==> src/rtl/exec_pkg.sv <==
// Shared encodings for the execute stage: ALU op codes, branch conditions,
// multiplier FSM states and the forwarding-select value that picks the register file.
package exec_pkg;

  localparam logic [3:0] OP_ADD   = 4'd0;
  localparam logic [3:0] OP_SUB   = 4'd1;
  localparam logic [3:0] OP_AND   = 4'd2;
  localparam logic [3:0] OP_OR    = 4'd3;
  localparam logic [3:0] OP_XOR   = 4'd4;
  localparam logic [3:0] OP_SLL   = 4'd5;
  localparam logic [3:0] OP_SRL   = 4'd6;
  localparam logic [3:0] OP_SRA   = 4'd7;
  localparam logic [3:0] OP_SLT   = 4'd8;
  localparam logic [3:0] OP_PASSB = 4'd9;
  localparam logic [3:0] OP_MUL   = 4'd10;

  localparam logic [1:0] BR_EQZ = 2'd0;
  localparam logic [1:0] BR_NEZ = 2'd1;
  localparam logic [1:0] BR_LTZ = 2'd2;
  localparam logic [1:0] BR_GEZ = 2'd3;

  localparam int unsigned FWD_SEL_RF = 0;

  typedef enum logic {
    ST_IDLE = 1'b0,
    ST_MUL  = 1'b1
  } state_e;

  function automatic logic branch_cond(input logic [1:0] bop,
                                       input logic       a_zero,
                                       input logic       a_neg);
    logic c;
    case (bop)
      BR_EQZ:  c = a_zero;
      BR_NEZ:  c = ~a_zero;
      BR_LTZ:  c = a_neg;
      BR_GEZ:  c = ~a_neg;
      default: c = 1'b0;
    endcase
    return c;
  endfunction

endpackage

==> src/rtl/exec_mul.sv <==
// Iterative shift-add multiplier, one multiplier bit per cycle; done is raised
// during the final iteration so the caller can register product on that edge.
module exec_mul
  import exec_pkg::*;
#(
  parameter int WIDTH = 16
) (
  input  logic             clk,
  input  logic             rst,
  input  logic             start,
  input  logic [WIDTH-1:0] a,
  input  logic [WIDTH-1:0] b,
  output logic             done,
  output logic [WIDTH-1:0] product
);

  localparam int CW = $clog2(WIDTH);

  logic             busy_q, busy_d;
  logic [CW-1:0]    cnt_q, cnt_d;
  logic [WIDTH-1:0] a_q, a_d;
  logic [WIDTH-1:0] b_q, b_d;
  logic [WIDTH-1:0] acc_q, acc_d;
  logic [WIDTH-1:0] addend_s;

  // Next-state for the operand shifters, accumulator and iteration counter.
  always_comb begin
    addend_s = b_q[0] ? a_q : {WIDTH{1'b0}};
    busy_d   = busy_q;
    cnt_d    = cnt_q;
    a_d      = a_q;
    b_d      = b_q;
    acc_d    = acc_q;
    if (start) begin
      busy_d = 1'b1;
      cnt_d  = {CW{1'b0}};
      a_d    = a;
      b_d    = b;
      acc_d  = {WIDTH{1'b0}};
    end else if (busy_q) begin
      acc_d  = acc_q + addend_s;
      a_d    = a_q << 1;
      b_d    = b_q >> 1;
      cnt_d  = cnt_q + {{(CW-1){1'b0}}, 1'b1};
      busy_d = (cnt_q != CW'(WIDTH - 1));
    end else begin
      busy_d = 1'b0;
    end
  end

  // Multiplier state registers.
  always_ff @(posedge clk) begin
    if (rst) begin
      busy_q <= 1'b0;
      cnt_q  <= {CW{1'b0}};
      a_q    <= {WIDTH{1'b0}};
      b_q    <= {WIDTH{1'b0}};
      acc_q  <= {WIDTH{1'b0}};
    end else begin
      busy_q <= busy_d;
      cnt_q  <= cnt_d;
      a_q    <= a_d;
      b_q    <= b_d;
      acc_q  <= acc_d;
    end
  end

  // Product includes the last partial sum so it is valid on the done edge.
  assign done    = busy_q && (cnt_q == CW'(WIDTH - 1));
  assign product = acc_q + addend_s;

endmodule

==> src/rtl/execute_mc.sv <==
// Execute stage: operand forwarding, single-cycle ALU, branch/jump resolution and,
// when EXECUTE_MC_MUL_EN is defined, a multi-cycle MUL that stalls the upstream stage.
module execute_mc
  import exec_pkg::*;
#(
  parameter int WIDTH = 16,
  parameter int NFWD  = 4
) (
  input  logic                          clk,
  input  logic                          rst,
  input  logic                          in_valid,
  input  logic [3:0]                    op,
  input  logic                          branch,
  input  logic                          jump,
  input  logic [1:0]                    branch_op,
  input  logic [WIDTH-1:0]              rd1,
  input  logic [WIDTH-1:0]              rd2,
  input  logic [WIDTH-1:0]              imm,
  input  logic [WIDTH-1:0]              pc,
  input  logic                          alu_src,
  input  logic [$clog2(NFWD+1)-1:0]     fwd_sel_a,
  input  logic [$clog2(NFWD+1)-1:0]     fwd_sel_b,
  input  logic [NFWD*WIDTH-1:0]         fwd_data,
  output logic                          stall,
  output logic                          out_valid,
  output logic [WIDTH-1:0]              result,
  output logic [WIDTH-1:0]              next_pc,
  output logic [WIDTH-1:0]              rt,
  output logic                          taken,
  output logic                          err
);

  localparam int SELW = $clog2(NFWD + 1);
  localparam int SHW  = $clog2(WIDTH);

  logic [WIDTH-1:0] fwd_a_s, fwd_b_s, op_b_s, alu_s, target_s, next_pc_s;
  logic [SHW-1:0]   shamt_s;
  logic             err_op_s, cond_s, taken_s, ovf_s, err_s;
  logic             accept_s, is_mul_s, mul_done_s;
  logic [WIDTH-1:0] mul_prod_s;
  logic [WIDTH-1:0] mul_next_pc_s, mul_rt_s;
  logic             mul_taken_s, mul_err_s;

  logic             out_valid_q, out_valid_d;
  logic [WIDTH-1:0] result_q, result_d;
  logic [WIDTH-1:0] next_pc_q, next_pc_d;
  logic [WIDTH-1:0] rt_q, rt_d;
  logic             taken_q, taken_d;
  logic             err_q, err_d;

  // Forwarding muxes; any select outside 1..NFWD falls back to the register file.
  always_comb begin
    fwd_a_s = rd1;
    fwd_b_s = rd2;
    for (int k = 0; k < NFWD; k++) begin
      if (fwd_sel_a == SELW'(k + 1)) fwd_a_s = fwd_data[k*WIDTH +: WIDTH];
      else                           fwd_a_s = fwd_a_s;
      if (fwd_sel_b == SELW'(k + 1)) fwd_b_s = fwd_data[k*WIDTH +: WIDTH];
      else                           fwd_b_s = fwd_b_s;
    end
  end

  assign op_b_s  = alu_src ? imm : fwd_b_s;
  assign shamt_s = op_b_s[SHW-1:0];

  // Single-cycle ALU; unassigned op codes produce zero and flag an error.
  always_comb begin
    alu_s    = {WIDTH{1'b0}};
    err_op_s = 1'b0;
    case (op)
      OP_ADD:   alu_s = fwd_a_s + op_b_s;
      OP_SUB:   alu_s = fwd_a_s - op_b_s;
      OP_AND:   alu_s = fwd_a_s & op_b_s;
      OP_OR:    alu_s = fwd_a_s | op_b_s;
      OP_XOR:   alu_s = fwd_a_s ^ op_b_s;
      OP_SLL:   alu_s = fwd_a_s << shamt_s;
      OP_SRL:   alu_s = fwd_a_s >> shamt_s;
      OP_SRA:   alu_s = $unsigned($signed(fwd_a_s) >>> shamt_s);
      OP_SLT:   alu_s = {{(WIDTH-1){1'b0}}, ($signed(fwd_a_s) < $signed(op_b_s))};
      OP_PASSB: alu_s = op_b_s;
`ifdef EXECUTE_MC_MUL_EN
      OP_MUL:   alu_s = {WIDTH{1'b0}};
`endif
      default: begin
        alu_s    = {WIDTH{1'b0}};
        err_op_s = 1'b1;
      end
    endcase
  end

  assign cond_s    = branch_cond(branch_op, (fwd_a_s == {WIDTH{1'b0}}), fwd_a_s[WIDTH-1]);
  assign taken_s   = jump | (branch & cond_s);
  assign target_s  = pc + imm;
  assign ovf_s     = (pc[WIDTH-1] == imm[WIDTH-1]) && (target_s[WIDTH-1] != pc[WIDTH-1]);
  assign next_pc_s = taken_s ? target_s : (pc + WIDTH'(2));
  assign err_s     = err_op_s | (taken_s & ovf_s);
  assign accept_s  = in_valid & ~stall;

`ifdef EXECUTE_MC_MUL_EN
  state_e           state_q, state_d;
  logic [WIDTH-1:0] hold_next_pc_q, hold_next_pc_d;
  logic [WIDTH-1:0] hold_rt_q, hold_rt_d;
  logic             hold_taken_q, hold_taken_d;
  logic             hold_err_q, hold_err_d;
  logic             mul_start_s;

  assign is_mul_s    = (op == OP_MUL);
  assign mul_start_s = accept_s & is_mul_s;

  exec_mul #(.WIDTH(WIDTH)) u_mul (
    .clk     (clk),
    .rst     (rst),
    .start   (mul_start_s),
    .a       (fwd_a_s),
    .b       (op_b_s),
    .done    (mul_done_s),
    .product (mul_prod_s)
  );

  // FSM next state plus control-flow outcome captured at MUL acceptance.
  always_comb begin
    state_d        = state_q;
    hold_next_pc_d = hold_next_pc_q;
    hold_rt_d      = hold_rt_q;
    hold_taken_d   = hold_taken_q;
    hold_err_d     = hold_err_q;
    case (state_q)
      ST_IDLE: state_d = mul_start_s ? ST_MUL : ST_IDLE;
      ST_MUL:  state_d = mul_done_s ? ST_IDLE : ST_MUL;
      default: state_d = ST_IDLE;
    endcase
    if (mul_start_s) begin
      hold_next_pc_d = next_pc_s;
      hold_rt_d      = fwd_b_s;
      hold_taken_d   = taken_s;
      hold_err_d     = err_s;
    end else begin
      hold_taken_d   = hold_taken_q;
    end
  end

  // Multiplier FSM state and held control-flow results.
  always_ff @(posedge clk) begin
    if (rst) begin
      state_q        <= ST_IDLE;
      hold_next_pc_q <= {WIDTH{1'b0}};
      hold_rt_q      <= {WIDTH{1'b0}};
      hold_taken_q   <= 1'b0;
      hold_err_q     <= 1'b0;
    end else begin
      state_q        <= state_d;
      hold_next_pc_q <= hold_next_pc_d;
      hold_rt_q      <= hold_rt_d;
      hold_taken_q   <= hold_taken_d;
      hold_err_q     <= hold_err_d;
    end
  end

  assign stall         = (state_q == ST_MUL);
  assign mul_next_pc_s = hold_next_pc_q;
  assign mul_rt_s      = hold_rt_q;
  assign mul_taken_s   = hold_taken_q;
  assign mul_err_s     = hold_err_q;
`else
  assign stall         = 1'b0;
  assign is_mul_s      = 1'b0;
  assign mul_done_s    = 1'b0;
  assign mul_prod_s    = {WIDTH{1'b0}};
  assign mul_next_pc_s = {WIDTH{1'b0}};
  assign mul_rt_s      = {WIDTH{1'b0}};
  assign mul_taken_s   = 1'b0;
  assign mul_err_s     = 1'b0;
`endif

  // Output register loading: single-cycle ops on accept, MUL on its done edge.
  always_comb begin
    out_valid_d = 1'b0;
    result_d    = result_q;
    next_pc_d   = next_pc_q;
    rt_d        = rt_q;
    taken_d     = taken_q;
    err_d       = err_q;
    if (accept_s && !is_mul_s) begin
      out_valid_d = 1'b1;
      result_d    = alu_s;
      next_pc_d   = next_pc_s;
      rt_d        = fwd_b_s;
      taken_d     = taken_s;
      err_d       = err_s;
    end else if (mul_done_s) begin
      out_valid_d = 1'b1;
      result_d    = mul_prod_s;
      next_pc_d   = mul_next_pc_s;
      rt_d        = mul_rt_s;
      taken_d     = mul_taken_s;
      err_d       = mul_err_s;
    end else begin
      out_valid_d = 1'b0;
    end
  end

  // Registered outputs.
  always_ff @(posedge clk) begin
    if (rst) begin
      out_valid_q <= 1'b0;
      result_q    <= {WIDTH{1'b0}};
      next_pc_q   <= {WIDTH{1'b0}};
      rt_q        <= {WIDTH{1'b0}};
      taken_q     <= 1'b0;
      err_q       <= 1'b0;
    end else begin
      out_valid_q <= out_valid_d;
      result_q    <= result_d;
      next_pc_q   <= next_pc_d;
      rt_q        <= rt_d;
      taken_q     <= taken_d;
      err_q       <= err_d;
    end
  end

  assign out_valid = out_valid_q;
  assign result    = result_q;
  assign next_pc   = next_pc_q;
  assign rt        = rt_q;
  assign taken     = taken_q;
  assign err       = err_q;

endmodule
==> config.mk <==
export PLATFORM = asap7
export DESIGN_NAME = execute_mc
export DESIGN_NICKNAME = d
export VERILOG_FILES = /design/src/rtl/exec_pkg.sv /design/src/rtl/exec_mul.sv /design/src/rtl/execute_mc.sv
export SDC_FILE = /design/constraint.sdc
export NUM_CORES = 1
export LEC_CHECK = 0
export BUFFER_PORTS_ARGS = -buffer_cell BUFx2_ASAP7_75t_R
export CORE_ASPECT_RATIO = 1.4
export CORE_MARGIN = 1.2
export CORE_UTILIZATION = 63
export CORNER = WC
export DETAILED_ROUTE_END_ITERATION = 6
export PLACE_DENSITY = 0.89
export SYNTH_ARGS = -nofsm -noshare
export SYNTH_HDL_FRONTEND = slang
export SYNTH_HIERARCHICAL = 1
export SYNTH_MINIMUM_KEEP_SIZE = 0
export SYNTH_SLANG_ARGS = --single-unit
==> constraint.sdc <==
# times in ps, capacitances in fF
create_clock -name clk -period 3090 [get_ports clk]
set_input_delay 618 -clock clk [delete_from_list [all_inputs] [get_ports clk]]
set_output_delay 618 -clock clk [all_outputs]
set_load 2 [all_outputs]
# Word-level counts from Yosys, hierarchy flattened
# Cells that the tools add are included.
# word_totals
regBits,51
input_bits,146
out_inout_bits,52
word_cells,69
# op_classes
addsub,4
n_lt_le_gt_ge,1
eq_ne,22
shift,3
n_mux,19
n_bitwise,9
n_reduce_logical,5
# ops
cell,n
$mux 16,13
$pmux 16 s10,1
$add 16x16->16,2
$add 16x2->16 const B,1
$and 16x16->16,1
$eq 4x3->1 const B,4
$logic_not 16->1,1
$lt 16x16->1,1
$or 16x16->16,1
$shl 16x4->16,1
$shr 16x4->16,1
$sshr 16x4->16,1
$sub 16x16->16,1
$xor 16x16->16,1
$eq 3x2->1 const B,4
$reduce_or 10->1,1
$eq 4x2->1 const B,2
$eq 4x4->1 const B,2
$eq 3x1->1 const B,2
$eq 3x3->1 const B,2
$eq 2x2->1 const B,2
$eq 4x1->1 const B,1
$logic_not 4->1,1
$mux 1,4
other kinds (9),12

# Longest topological paths before layout
# Gate-level depths: netlist of the first run.
# logic_depth
depth_word,13
depth_mapped,20
ltp_nobuf,16

# Worst setup path before layout of the first run
# Ideal clock, no wire load.
# synth_path
kind,input -> register
from,input port fwd_sel_b[1]
to,register result_q[10] (netlist: result[10])
setup_time_ps,8.2
t_arrival_ps,1433.9
t_required_ps,3081.8
path_slack_ps,1647.8
stages,19
n_path_buf,6
cell_sequence,BUFx3 -> NOR2x2 -> BUFx6f -> NAND2x1 -> BUFx3 -> AO31x2 -> NAND2x1 -> INVx2 -> BUFx3 -> BUFx2 -> FAx1 -> MAJx2 -> OA221x2 -> OR3x1 -> AO21x1 -> XNOR2x2 -> AO221x1 -> OA211x2 -> BUFx3
# synth_via
elab_chain_cells,9
word_cells_on_any_way,19
classes_between,add/sub (2); eq/ne (4); shift (3); mux (7); bitwise (3)
# synth_lines
item,line_no,source
start: declaration,execute_mc.sv:22,"input logic [$clog2(NFWD+1)-1:0] fwd_sel_b,"
$eq 3x1->1,execute_mc.sv:58,if (fwd_sel_b == SELW'(k + 1)) fwd_b_s = fwd_data[k*WIDTH +: WIDTH];
$mux 16 (3 in series),execute_mc.sv:58,
$mux 16 (*),execute_mc.sv:58,
$mux 16 (*),execute_mc.sv:63,assign op_b_s = alu_src ? imm : fwd_b_s;
"$sub 16x16->16, or another cell as far along",execute_mc.sv:72,OP_SUB: alu_s = fwd_a_s - op_b_s;
$pmux 16 s10 (*),execute_mc.sv:70,case (op)
$mux 16 (*),execute_mc.sv:183,if (accept_s && !is_mul_s) begin
end signal: assignment,execute_mc.sv:206,result_q <= {WIDTH{1'b0}};
end signal: assignment,execute_mc.sv:213,result_q <= result_d;
end: declaration,execute_mc.sv:45,"logic [WIDTH-1:0] result_q, result_d;"
# Mark *: on every way between the ends. The rest lies on a longest branch, timed or not. The select of a mux whose other input is x is not followed.
# A chain may end at the register's enable or synchronous reset.

# Worst setup path in the final report of the first run
# layout_path
from,input port fwd_sel_b[2]
to,register result_q[10] (netlist: result[10])
# The elaborated chain is that of the path after synthesis.

==> qor.txt, run 1 <==
CRITICAL PATH
-------------------------------------------------------------------------------------------------
Critical path capture point type ...................................................         flop
Worst R2R End ...................................................................... err$_SDFFE_PP0P_
Worst Reg2Reg Path Length in Cells .................................................            4
Maximum fanout along the worst path ................................................           40
Worst-case register-to-register setup slack ........................................      2844 ps
Startpoint-to-endpoint class of the critical path ..................................    in -> reg
Worst setup SP type ................................................................   input port
Source of the worst register-to-register timing path ............................... err$_SDFFE_PP0P_
Crit path required time ............................................................      3178 ps
Arrival time at the worst endpoint .................................................      1772 ps

POWER
-------------------------------------------------------------------------------------------------
Part of the power in combinational logic ...........................................        70.7%
Total leakage power ................................................................      1672 nW
Psw ................................................................................     37.79 uW
Internal power component ...........................................................     50.47 uW
PwrDens ............................................................................ 570.4 nW/um^2
Relative contribution of the clock network to total power ..........................         9.7%
Reg power frac .....................................................................        19.6%
Proportion of total power due to net switching .....................................       42.02%
Highest ir drop seen on vdd ........................................................    0.2066 mV

ROUTE
-------------------------------------------------------------------------------------------------
Wire length on M2 ..................................................................      1154 um
Number of iterations in the first detailed-routing pass ............................            4
Number of design-rule violations left by the first detailed-router iteration .......          290
Routed wire per std cell ...........................................................     2.672 um
Total detailed-routing wirelength ..................................................      4134 um
Number of vias per cell ............................................................        8.824
Number of nets still failing antenna checks after routing ..........................            0
DRC viols ..........................................................................            0
WL M3 ..............................................................................      2110 um
Detailed-route via count ...........................................................        13650
M4 routed WL .......................................................................       623 um

LAYOUT
-------------------------------------------------------------------------------------------------
NumNets Final ......................................................................         1565
Antenna cells ......................................................................            0
Most common cell after layout, fill and taps aside .................................        BUFx2
P&R area growth vs syn .............................................................       7.473%
Layout cell share with drive strength beyond 1 .....................................       47.07%
Final cell count without fillers ...................................................         1547
Most used cells in the layout excluding fill and tap cells ......................... 207 x BUFx2, 112 x AO21x1, 111 x OA21x2

PLACE
-------------------------------------------------------------------------------------------------
Buffers added on ports .............................................................          196
Placed wire-length estimate ........................................................      3390 um
Placed cells .......................................................................         1539
Routability cong. ..................................................................       0.6337

YOSYS
-------------------------------------------------------------------------------------------------
Leading cell types by total area after synthesis ................................... DFFHQNx1 10%, OA21x2 7.7%, AO21x1 6.7%
Cell Area, Synth ...................................................................  146.7 sq um
Proportion of synthesized chip area in sequential cells ............................       10.14%
Area share of the leading cell type in the synthesized netlist .....................       10.14%
Number of distinct library cell variants in the gate-level netlist after synthesis .           48
Commonest register cell after synthesis ............................................     DFFHQNx1
Per-instance average area after synthesis .......................................... 0.1115 sq um
Number of warnings printed during yosys synthesis ..................................           32
Async set or reset register ratio after synthesis ..................................           0%
Synth Instances ....................................................................         1316
Net count of the mapped netlist ....................................................         1467
Library cell occupying the most area in the post-synthesis netlist .................     DFFHQNx1
Number of flip-flops and latches in the synthesized netlist ........................           51

HOLD PATH
-------------------------------------------------------------------------------------------------
Hold path depth ....................................................................            1
Sink of the worst hold path ........................................................ result[7]$_SDFFE_PP0P_
Hold Path Class ....................................................................   reg -> reg
Hold Path Origin ................................................................... result[7]$_SDFFE_PP0P_

CLOCK TREE
-------------------------------------------------------------------------------------------------
Latest clock arrival within the worst-skew pair ....................................        93 ps
Number of post-CTS setup repair buffers ............................................            0
Number of cells upsized or downsized after cts .....................................            0
Clock Tree Buf Depth ...............................................................            2
Clock sink count ...................................................................           51
Root buf cell ......................................................................        BUFx4
Total clock buffers created by CTS .................................................            5
CTS tree ...........................................................................        built
Clock-pin slew on the worst setup and hold paths ...................................        45 ps
Total number of H-tree levels ......................................................            2
Number of buffers inserted for hold repair after clock tree synthesis ..............            0

FLOORPLAN
-------------------------------------------------------------------------------------------------
Die Footprint ......................................................................  312.9 sq um
Die height .........................................................................     20.46 um
Effective utilization at floorplan .................................................       64.06%
Number of cell rows ................................................................           66
Width of the die ...................................................................     15.30 um
Number of ports placed on the die boundary .........................................          198
Placeable core region ..............................................................  229.0 sq um

STA
-------------------------------------------------------------------------------------------------
Shortest clock period the worst path allows after layout ...........................      1684 ps
Post-route fraction of the period consumed by the critical path ....................       54.51%
Setup repair after global routing missed its margin ................................           no
Worst Max-Slew Pin Slew ............................................................     276.5 ps
Total of endpoints with negative setup slack in the final report ...................            0
Total negative slack for setup checks ..............................................         0 ps
Max-slew violation count ...........................................................            0
Maximum clock skew at final layout .................................................         0 ps
Maximum clock frequency ............................................................   0.5937 GHz
Hold violation total from the final report .........................................            0
Slew headroom ......................................................................       13.60%

RUN
-------------------------------------------------------------------------------------------------
Reported max-cap violation count ...................................................            0

GLOBAL ROUTING
-------------------------------------------------------------------------------------------------
Pin count of the biggest net entering global routing ...............................           41
Global Route Usage Sum .............................................................       15.54%
Global-route wire length before repair .............................................      6237 um
Grt total ovfl .....................................................................            0
Vias in the first global route .....................................................        12130

STATUS
-------------------------------------------------------------------------------------------------
Result of the run .................................................................. finished, final reports clean

## through the flow
| stage | setup WS [ps] | util, % | hold WS [ps] | cell area, sq um | total power, mW |
|---|---|---|---|---|---|
| final | 1406 | 68.85 | 89.81 | 157.7 | 0.08994 |
| after global routing | 1379 | 68.85 | 93.93 | 157.7 | 0.09226 |
| after CTS | 1432 | 68.85 | 88.90 | 157.7 | 0.08892 |
| after detailed placement | 1333 | 68.42 | 87.82 | 156.7 | 0.08081 |
| after global placement | 1355 | 68.42 | 88.34 | 156.7 | 0.08000 |
| after floorplan | 1648 | - | 83.78 | 146.7 | 0.07132 |
## final cells by class
cell class | count | area, sq um
clock inverters | 2 | 0.3937
well taps | 132 | 3.849
fillers | 1241 | 71.34
inverters | 110 | 4.928
repair buffers | 206 | 15.02
tie cells | 1 | 0.04374
flip-flops and latches | 51 | 14.87
multi-input cells | 1039 | 118.0
clock buffers | 6 | 0.5832
## worst max-delay path: stages
cell	delay [ps]
BUFx2	57
INVx1	118
AND3x1	68
BUFx2	70
AOI22x1	37
AO31x2	45
NAND2x1	21
BUFx2	113
INVx2	152
FAx1	65
INVx1	40
AO221x1	68
AO211x2	42
OAI21x1	35
OA21x2	45
XNOR2x2	52
AO221x1	45
OA211x2	57
## state kept, by name (all words and copies together), names as in the netlist
signal	flops
err	1
next_pc	16
taken	1
result	16
rt	16
out_valid	1
## power groups by stage
| stage | Combinational [mW] | Sequential (mW) | Clock, mW |
|---|---|---|---|
| 5_1_grt | 0.0654 | 0.0177 | 0.00912 |
| 2_1_floorplan | 0.0531 | 0.0182 | 0 |
| 3_5_place_dp | 0.0625 | 0.0183 | 0 |
| 6_report | 0.0636 | 0.0177 | 0.00872 |
| 4_1_cts | 0.0626 | 0.0176 | 0.00867 |
| 3_3_place_gp | 0.0617 | 0.0183 | 0 |
## synth_stat cells (8+ instances only)
cell,count
OR4x1,12
BUFx3,14
AO21x1,112
AO31x2,9
AND3x1,86
AND2x2,85
OR2x2,42
INVx1,105
OR3x1,72
AO222x2,15
NOR2x1,41
AOI221x1,17
OAI21x1,24
AND4x1,12
MAJx2,31
DFFHQNx1,51
AO211x2,8
AO221x1,50
OA211x2,51
NAND2x1,75
XOR2x2,14
XNOR2x2,46
OA31x2,19
OA21x2,111
AOI21x1,24
AO22x1,12
BUFx2,96
AOI211x1,16
## cell families (layout without fill, tap and decap cells)
family,after synthesis,after routing,synth area share [%]
AOI/OAI and AO/OA,494,494,42.57
and+or+nand+nor,449,449,27.82
buffers and inverters,225,324,9.411
xor gates and xnor gates,60,60,6.559
DFF,51,51,10.14
adders and majority gates,36,36,3.468
other,1,1,0.02981
## how the worst max path moves through the flow
| stage | cells after the start | slack, ps | endpoint | start |
|---|---|---|---|---|
| final | 18 | 1406 | result[10]$_SDFFE_PP0P_ | fwd_sel_b[2] |
| after global routing | 18 | 1379 | result[10]$_SDFFE_PP0P_ | fwd_sel_b[2] |
| after CTS | 18 | 1432 | result[10]$_SDFFE_PP0P_ | fwd_sel_b[2] |
| after detailed placement | 18 | 1333 | result[10]$_SDFFE_PP0P_ | fwd_sel_b[2] |
| after global placement | 18 | 1355 | result[10]$_SDFFE_PP0P_ | fwd_sel_b[2] |
| after floorplan | 19 | 1648 | result[10]$_SDFFE_PP0P_ | fwd_sel_b[1] |
## routing by layer
metal	GRT usage, %	vias up
M7	0	-
M6	0	0
M4	4.211	187
M3	34.18	1340
M2	30.63	7113
M5	5.979	2
M1	-	5008
Power figures use the tool's default switching activity.
==> run 2, diff against run 1 <==
Settings changed: CORE_UTILIZATION 63 to 53, PLACE_DENSITY 0.89 to 0.8.
Clock period 3090 ps to 1420 ps, I/O delays scaled along.
==> qor.txt, run 2 (synthesis results as in run 1) <==
STATUS
-------------------------------------------------------------------------------------------
Result of the run ............................................................ finished, final reports clean

CRITICAL PATH
-------------------------------------------------------------------------------------------
Maximum fanout along the worst path ..........................................           32   -20%
Worst-case register-to-register setup slack ..................................      1174 ps   -1671 ps
Number of buffer and inverter stages on the critical path ....................            2   -4
Crit path required time ......................................................      1491 ps   -1687 ps
Arrival time at the worst endpoint ...........................................      1195 ps   -577 ps
Cells traversed along the worst timing path .................................. BUFx2 -> INVx2 -> AND3x1 -> NAND2x1 -> OA31x2 -> OR4x1 -> OR5x1 -> OAI21x1 -> AO211x2 -> NOR2x1 -> AO21x1 -> XNOR2x2 -> OA21x2
Worst setup SP type ..........................................................   input port
Slowest library cell on the worst path .......................................       AND3x1
Startpoint-to-endpoint class of the critical path ............................    in -> reg
Critical path capture point type .............................................         flop
Cell family with most CP delay ............................................... simple AND/OR/NAND/NOR gates
Maximum single-stage delay on the critical path ..............................       161 ps   +9 ps

LAYOUT
-------------------------------------------------------------------------------------------
Antenna cells ................................................................            0   unchanged
Most used cells in the layout excluding fill and tap cells ................... 212 x BUFx2, 112 x AO21x1, 111 x OA21x2
P&R area growth vs syn .......................................................       8.198%
Final cell count without fillers .............................................         1566   +1.2%
Most common cell after layout, fill and taps aside ...........................        BUFx2
Final design utilization .....................................................       58.39%   -10 points
Layout cell share with drive strength beyond 1 ...............................       47.33%   +0.26 points
NumNets Final ................................................................         1572   +0.45%
Final Instance Area ..........................................................  158.7 sq um   +0.67%

POWER
-------------------------------------------------------------------------------------------
Overall power ................................................................     196.2 uW   +120%
PwrDens ...................................................................... 1236 nW/um^2   +120%
Highest ir drop seen on vdd ..................................................    0.5386 mV   +160%
Total leakage power ..........................................................      1685 nW   +0.74%

CLOCK TREE
-------------------------------------------------------------------------------------------
Total clock buffers created by CTS ...........................................            5   unchanged
Number of post-CTS setup repair buffers ......................................            0   unchanged
Number of cells upsized or downsized after cts ...............................            0   unchanged
Latest clock arrival within the worst-skew pair ..............................        92 ps   about the same
Total number of H-tree levels ................................................            2   unchanged
Root buf cell ................................................................        BUFx4
Clock-pin slew on the worst setup and hold paths .............................        46 ps   about the same
Clock sink count .............................................................           51   unchanged
CTS tree .....................................................................        built
Number of buffers inserted for hold repair after clock tree synthesis ........            0   unchanged
Clock Tree Buf Depth .........................................................            2   unchanged

ROUTE
-------------------------------------------------------------------------------------------
Number of iterations in the first detailed-routing pass ......................            4   unchanged
Number of vias per cell ......................................................        8.706   -1.3%
DRC viols ....................................................................            0   unchanged
Routed wire per std cell .....................................................     2.709 um   +1.4%
Detailed-route via count .....................................................        13630   -0.12%
Number of nets still failing antenna checks after routing ....................            0   unchanged
Total detailed-routing wirelength ............................................      4242 um   +2.6%
Number of design-rule violations left by the first detailed-router iteration .          315   +8.6%

GLOBAL ROUTING
-------------------------------------------------------------------------------------------
Vias in the first global route ...............................................        12180   +0.43%
Global-route wire length before repair .......................................      6363 um   +2.0%
Pin count of the biggest net entering global routing .........................           53   +29%
Global Route Usage Sum .......................................................       13.68%   -1.9 points
Grt total ovfl ...............................................................            0   unchanged

STA
-------------------------------------------------------------------------------------------
Minimum hold slack ...........................................................     88.18 ps   -1.626 ps
Setup WS post-layout .........................................................     295.7 ps   -1110 ps
Hold violation total from the final report ...................................            0   unchanged
Maximum clock skew at final layout ...........................................         0 ps   unchanged
Maximum clock frequency ......................................................   0.8895 GHz
Total negative slack for setup checks ........................................         0 ps   unchanged
Setup repair after global routing missed its margin ..........................           no
Post-route fraction of the period consumed by the critical path ..............       79.18%
Shortest clock period the worst path allows after layout .....................      1124 ps
Slew headroom ................................................................       16.38%   +2.8 points
Max-slew violation count .....................................................            0   unchanged
Worst Max-Slew Pin Slew ......................................................     267.6 ps   -8.908 ps
Total of endpoints with negative setup slack in the final report .............            0   unchanged

PLACE
-------------------------------------------------------------------------------------------
Buffers added on ports .......................................................          196   unchanged
Placement Cell Area ..........................................................  157.6 sq um   +0.58%
Placed cells .................................................................         1558   +1.2%
Minimum setup slack after placement ..........................................     211.7 ps   -1121 ps
Routability cong. ............................................................       0.6227   -1.7%
Placed wire-length estimate ..................................................      3463 um   +2.1%

FLOORPLAN
-------------------------------------------------------------------------------------------
Effective utilization at floorplan ...........................................       53.96%   -10 points
Number of cell rows ..........................................................           72   +9.1%
Placeable core region ........................................................  271.9 sq um   +19%
Width of the die .............................................................     16.46 um   +7.6%
Die Footprint ................................................................  363.5 sq um   +16%
Die height ...................................................................     22.09 um   +8.0%
Number of ports placed on the die boundary ...................................          198   unchanged

RUN
-------------------------------------------------------------------------------------------
Reported max-cap violation count .............................................            0   unchanged

HOLD PATH
-------------------------------------------------------------------------------------------
Hold Path Class ..............................................................   reg -> reg

==> run 2: cell type report <==
class                   count  area [sq um]
multi-input cells        1039         118.0
fillers                  1572         113.1
repair buffers            213         15.57
flip-flops and latches     51         14.87
inverters                 110         4.928
well taps                 144         4.199
clock buffers               6        0.7144
clock inverters             2        0.4228
tie cells                   1       0.04374
==> run 2: worst register-to-register path, delay by kind of cell (launching register included) <==
family          cells  stage delay [ps]
compound gates      1               41
buf+inv             1               22
flops               1               82
simple gates        2               88
==> run 2: routing by layer <==
layer	share of wire (%)	vias to the layer above	track usage, %	wire length (um)
M6	0	0	0	0
M5	5.5	2	5.196	234
M1	-	5021	-	-
M7	0	-	0	0
M4	13	172	3.973	557
M3	51	1148	29.66	2165
M2	30	7290	27.29	1285
==> run 2: power breakdown <==
| group | internal [mW] | switching, mW | leakage, nW |
|---|---|---|---|
| Combinational | 0.0669 | 0.0682 | 1520 |
| Clock | 0.00819 | 0.0131 | 16.2 |
| Sequential | 0.0369 | 0.00126 | 144 |
==> run 2: path summary, 6_finish.rpt <==
kind | from | endpoint | cells after the start
worst max-delay path | fwd_sel_a[1] | next_pc[10]$_SDFFE_PP0P_ | 13
worst min-delay path | result[15]$_SDFFE_PP0P_ | result[15]$_SDFFE_PP0P_ | 1
worst max register to register | err$_SDFFE_PP0P_ | err$_SDFFE_PP0P_ | 4
worst min register to register | result[15]$_SDFFE_PP0P_ | result[15]$_SDFFE_PP0P_ | 1
==> run 3, diff against run 2 <==
Clock period 1420 ps to 1010 ps, I/O delays scaled along.
==> qor.txt, run 3 (synthesis results as in run 1) <==
STA
-------------------------------------------------------------------------------------------
Setup WS post-layout .........................................................     132.7 ps   -163.0 ps
Hold violation total from the final report ...................................            0   unchanged
Maximum clock skew at final layout ...........................................         0 ps   unchanged
Max-slew violation count .....................................................            0   unchanged
Worst Max-Slew Pin Slew ......................................................     207.3 ps   -60.24 ps
Maximum clock frequency ......................................................    1.140 GHz
Total of endpoints with negative setup slack in the final report .............            0   unchanged
Total negative slack for setup checks ........................................         0 ps   unchanged
Post-route fraction of the period consumed by the critical path ..............       86.86%
Shortest clock period the worst path allows after layout .....................     877.3 ps
Setup repair after global routing missed its margin ..........................           no
Slew headroom ................................................................       35.21%   +19 points

CLOCK TREE
-------------------------------------------------------------------------------------------
Number of cells upsized or downsized after cts ...............................            0   unchanged
Clock sink count .............................................................           51   unchanged
Latest clock arrival within the worst-skew pair ..............................        92 ps   about the same
Number of post-CTS setup repair buffers ......................................            0   unchanged
Clock-pin slew on the worst setup and hold paths .............................        44 ps   -2 ps
Total clock buffers created by CTS ...........................................            5   unchanged
Root buf cell ................................................................        BUFx4
Number of buffers inserted for hold repair after clock tree synthesis ........            0   unchanged
Total number of H-tree levels ................................................            2   unchanged
CTS tree .....................................................................        built
Clock Tree Buf Depth .........................................................            2   unchanged

PLACE
-------------------------------------------------------------------------------------------
Minimum setup slack after placement ..........................................     40.49 ps   -171.2 ps
Routability cong. ............................................................       0.6184   -0.69%
Placed wire-length estimate ..................................................      3489 um   +0.75%
Buffers added on ports .......................................................          196   unchanged

CRITICAL PATH
-------------------------------------------------------------------------------------------
Worst-case register-to-register setup slack ..................................       765 ps   -409 ps
Worst Reg2Reg Path Length in Cells ...........................................            4   unchanged
Critical path capture point type .............................................         flop
Worst setup path start ....................................................... fwd_sel_a[0]
Source of the worst register-to-register timing path ......................... result[14]$_SDFFE_PP0P_
Crit path required time ......................................................      1080 ps   -411 ps
Startpoint-to-endpoint class of the critical path ............................    in -> reg
Arrival time at the worst endpoint ...........................................       947 ps   -248 ps
Maximum fanout along the worst path ..........................................           15   -53%
Worst R2R End ................................................................ result[14]$_SDFFE_PP0P_
Worst setup SP type ..........................................................   input port
Capturing element of the worst setup path .................................... result[14]$_SDFFE_PP0P_

GLOBAL ROUTING
-------------------------------------------------------------------------------------------
Vias in the first global route ...............................................        12300   +0.94%
Grt total ovfl ...............................................................            0   unchanged
Pin count of the biggest net entering global routing .........................           45   -15%
Global Route Usage Sum .......................................................       13.58%   -0.099 points
Global-route wire length before repair .......................................      6331 um   -0.50%

ROUTE
-------------------------------------------------------------------------------------------
Total detailed-routing wirelength ............................................      4204 um   -0.90%
Number of iterations in the first detailed-routing pass ......................            4   unchanged
Number of vias per cell ......................................................        8.561   -1.7%
Number of nets still failing antenna checks after routing ....................            0   unchanged
Detailed-route via count .....................................................        13590   -0.34%
DRC viols ....................................................................            0   unchanged
Routed wire per std cell .....................................................     2.649 um   -2.2%
Number of design-rule violations left by the first detailed-router iteration .          420   +33%

FLOORPLAN
-------------------------------------------------------------------------------------------
Width of the die .............................................................     16.46 um   unchanged
Number of ports placed on the die boundary ...................................          198   unchanged
Number of cell rows ..........................................................           72   unchanged
Die Footprint ................................................................  363.5 sq um   unchanged
Die height ...................................................................     22.09 um   unchanged
Placeable core region ........................................................  271.9 sq um   unchanged
Effective utilization at floorplan ...........................................       53.96%   unchanged

POWER
-------------------------------------------------------------------------------------------
Internal power component .....................................................     165.6 uW   +48%
PwrDens ...................................................................... 1763 nW/um^2   +43%
Part of the power in combinational logic .....................................        68.0%   -1.7 points
Reg power frac ...............................................................        19.0%   -0.5 points
Total leakage power ..........................................................      1722 nW   +2.2%
Psw ..........................................................................     116.1 uW   +41%
Relative contribution of the clock network to total power ....................        13.1%   +2.3 points
Proportion of total power due to net switching ...............................       40.95%   -1.1 points
Highest ir drop seen on vdd ..................................................     1.029 mV   +91%

LAYOUT
-------------------------------------------------------------------------------------------
NumNets Final ................................................................         1593   +1.3%
Most common cell after layout, fill and taps aside ...........................        BUFx2
Most used cells in the layout excluding fill and tap cells ................... 226 x BUFx2, 112 x AO21x1, 111 x OA21x2
Layout cell share with drive strength beyond 1 ...............................       48.09%   +0.77 points
Antenna cells ................................................................            0   unchanged
P&R area growth vs syn .......................................................       9.580%

RUN
-------------------------------------------------------------------------------------------
Reported max-cap violation count .............................................            0   unchanged

HOLD PATH
-------------------------------------------------------------------------------------------
Hold Path Class ..............................................................   reg -> reg

STATUS
-------------------------------------------------------------------------------------------
Result of the run ............................................................ finished, final reports clean

run 3: cell types whose count changed in the layout (fill, tap and decap cells not counted):
cell / change
BUFx2: +14
BUFx3: +6
BUFx5: +1
BUFx24: +1
CKINVDCx6p67: +1
INVx5: -1
CKINVDCx5p33: -1
run 3: worst min path at each step:
stage	slack [ps]	from	depth (start not counted)	endpoint
3_5_place_dp	88	result[7]$_SDFFE_PP0P_	1	result[7]$_SDFFE_PP0P_
3_3_place_gp	88	result[4]$_SDFFE_PP0P_	1	result[4]$_SDFFE_PP0P_
4_1_cts	89	result[7]$_SDFFE_PP0P_	1	result[7]$_SDFFE_PP0P_
5_1_grt	94	result[7]$_SDFFE_PP0P_	1	result[7]$_SDFFE_PP0P_
2_1_floorplan	84	result[15]$_SDFFE_PP0P_	1	result[15]$_SDFFE_PP0P_
6_report	89	result[4]$_SDFFE_PP0P_	1	result[4]$_SDFFE_PP0P_
run 3: final cells by class:
cell class                 instances  area, sq um
clock buffer                       7        1.152
fill                            1500        111.1
clock inverter                     1       0.3499
tap                              144        4.199
inverter                         110        4.928
timing repair buffer             234        17.23
tie                                1      0.04374
sequential                        51        14.87
multi-input combinational       1039        118.0
run 3: stage by stage:
stage               hold WS [ps]  instance area, sq um  total power [mW]  instances  utilization, %
finish                     89.29                 160.8            0.2834       1587           59.13
global placement           88.49                 159.3            0.2442       1579           58.58
floorplan                  83.78                 146.8            0.2150       1316               -
detailed placement         87.55                 159.3            0.2458       1579           58.58
CTS                        88.84                 160.8            0.2811       1587           59.13
global route               94.03                 160.8            0.2913       1587           59.13
run 3: critical path, stage by stage:
cell     delay, ps
BUFx2           47
INVx2           20
AND3x1         120
OA31x2         113
NOR3x1          52
FAx1            58
MAJx2           56
OA221x2         33
OR3x1           36
AO21x1          54
AND5x1          69
OA31x2          47
AO211x2         32
run 3: power by group through the flow:
stage / Combinational (mW) / Clock (mW) / Sequential [mW]
after detailed placement: 0.190 / 0 / 0.0557
final: 0.193 / 0.0370 / 0.0537
after CTS: 0.190 / 0.0370 / 0.0538
after global routing: 0.199 / 0.0383 / 0.0540
after floorplan: 0.160 / 0 / 0.0554
after global placement: 0.189 / 0 / 0.0557
run 3: routing by layer:
metal / share of wire (%) / up-vias / wire (um) / track usage [%]
M1: - / 5064 / - / -
M2: 30 / 7191 / 1260 / 26.59
M3: 53 / 1181 / 2215 / 30.89
M4: 13 / 151 / 565 / 4.028
M5: 3.9 / 0 / 162 / 3.683
M6: 0 / 0 / 0 / 0
M7: 0 / - / 0 / 0
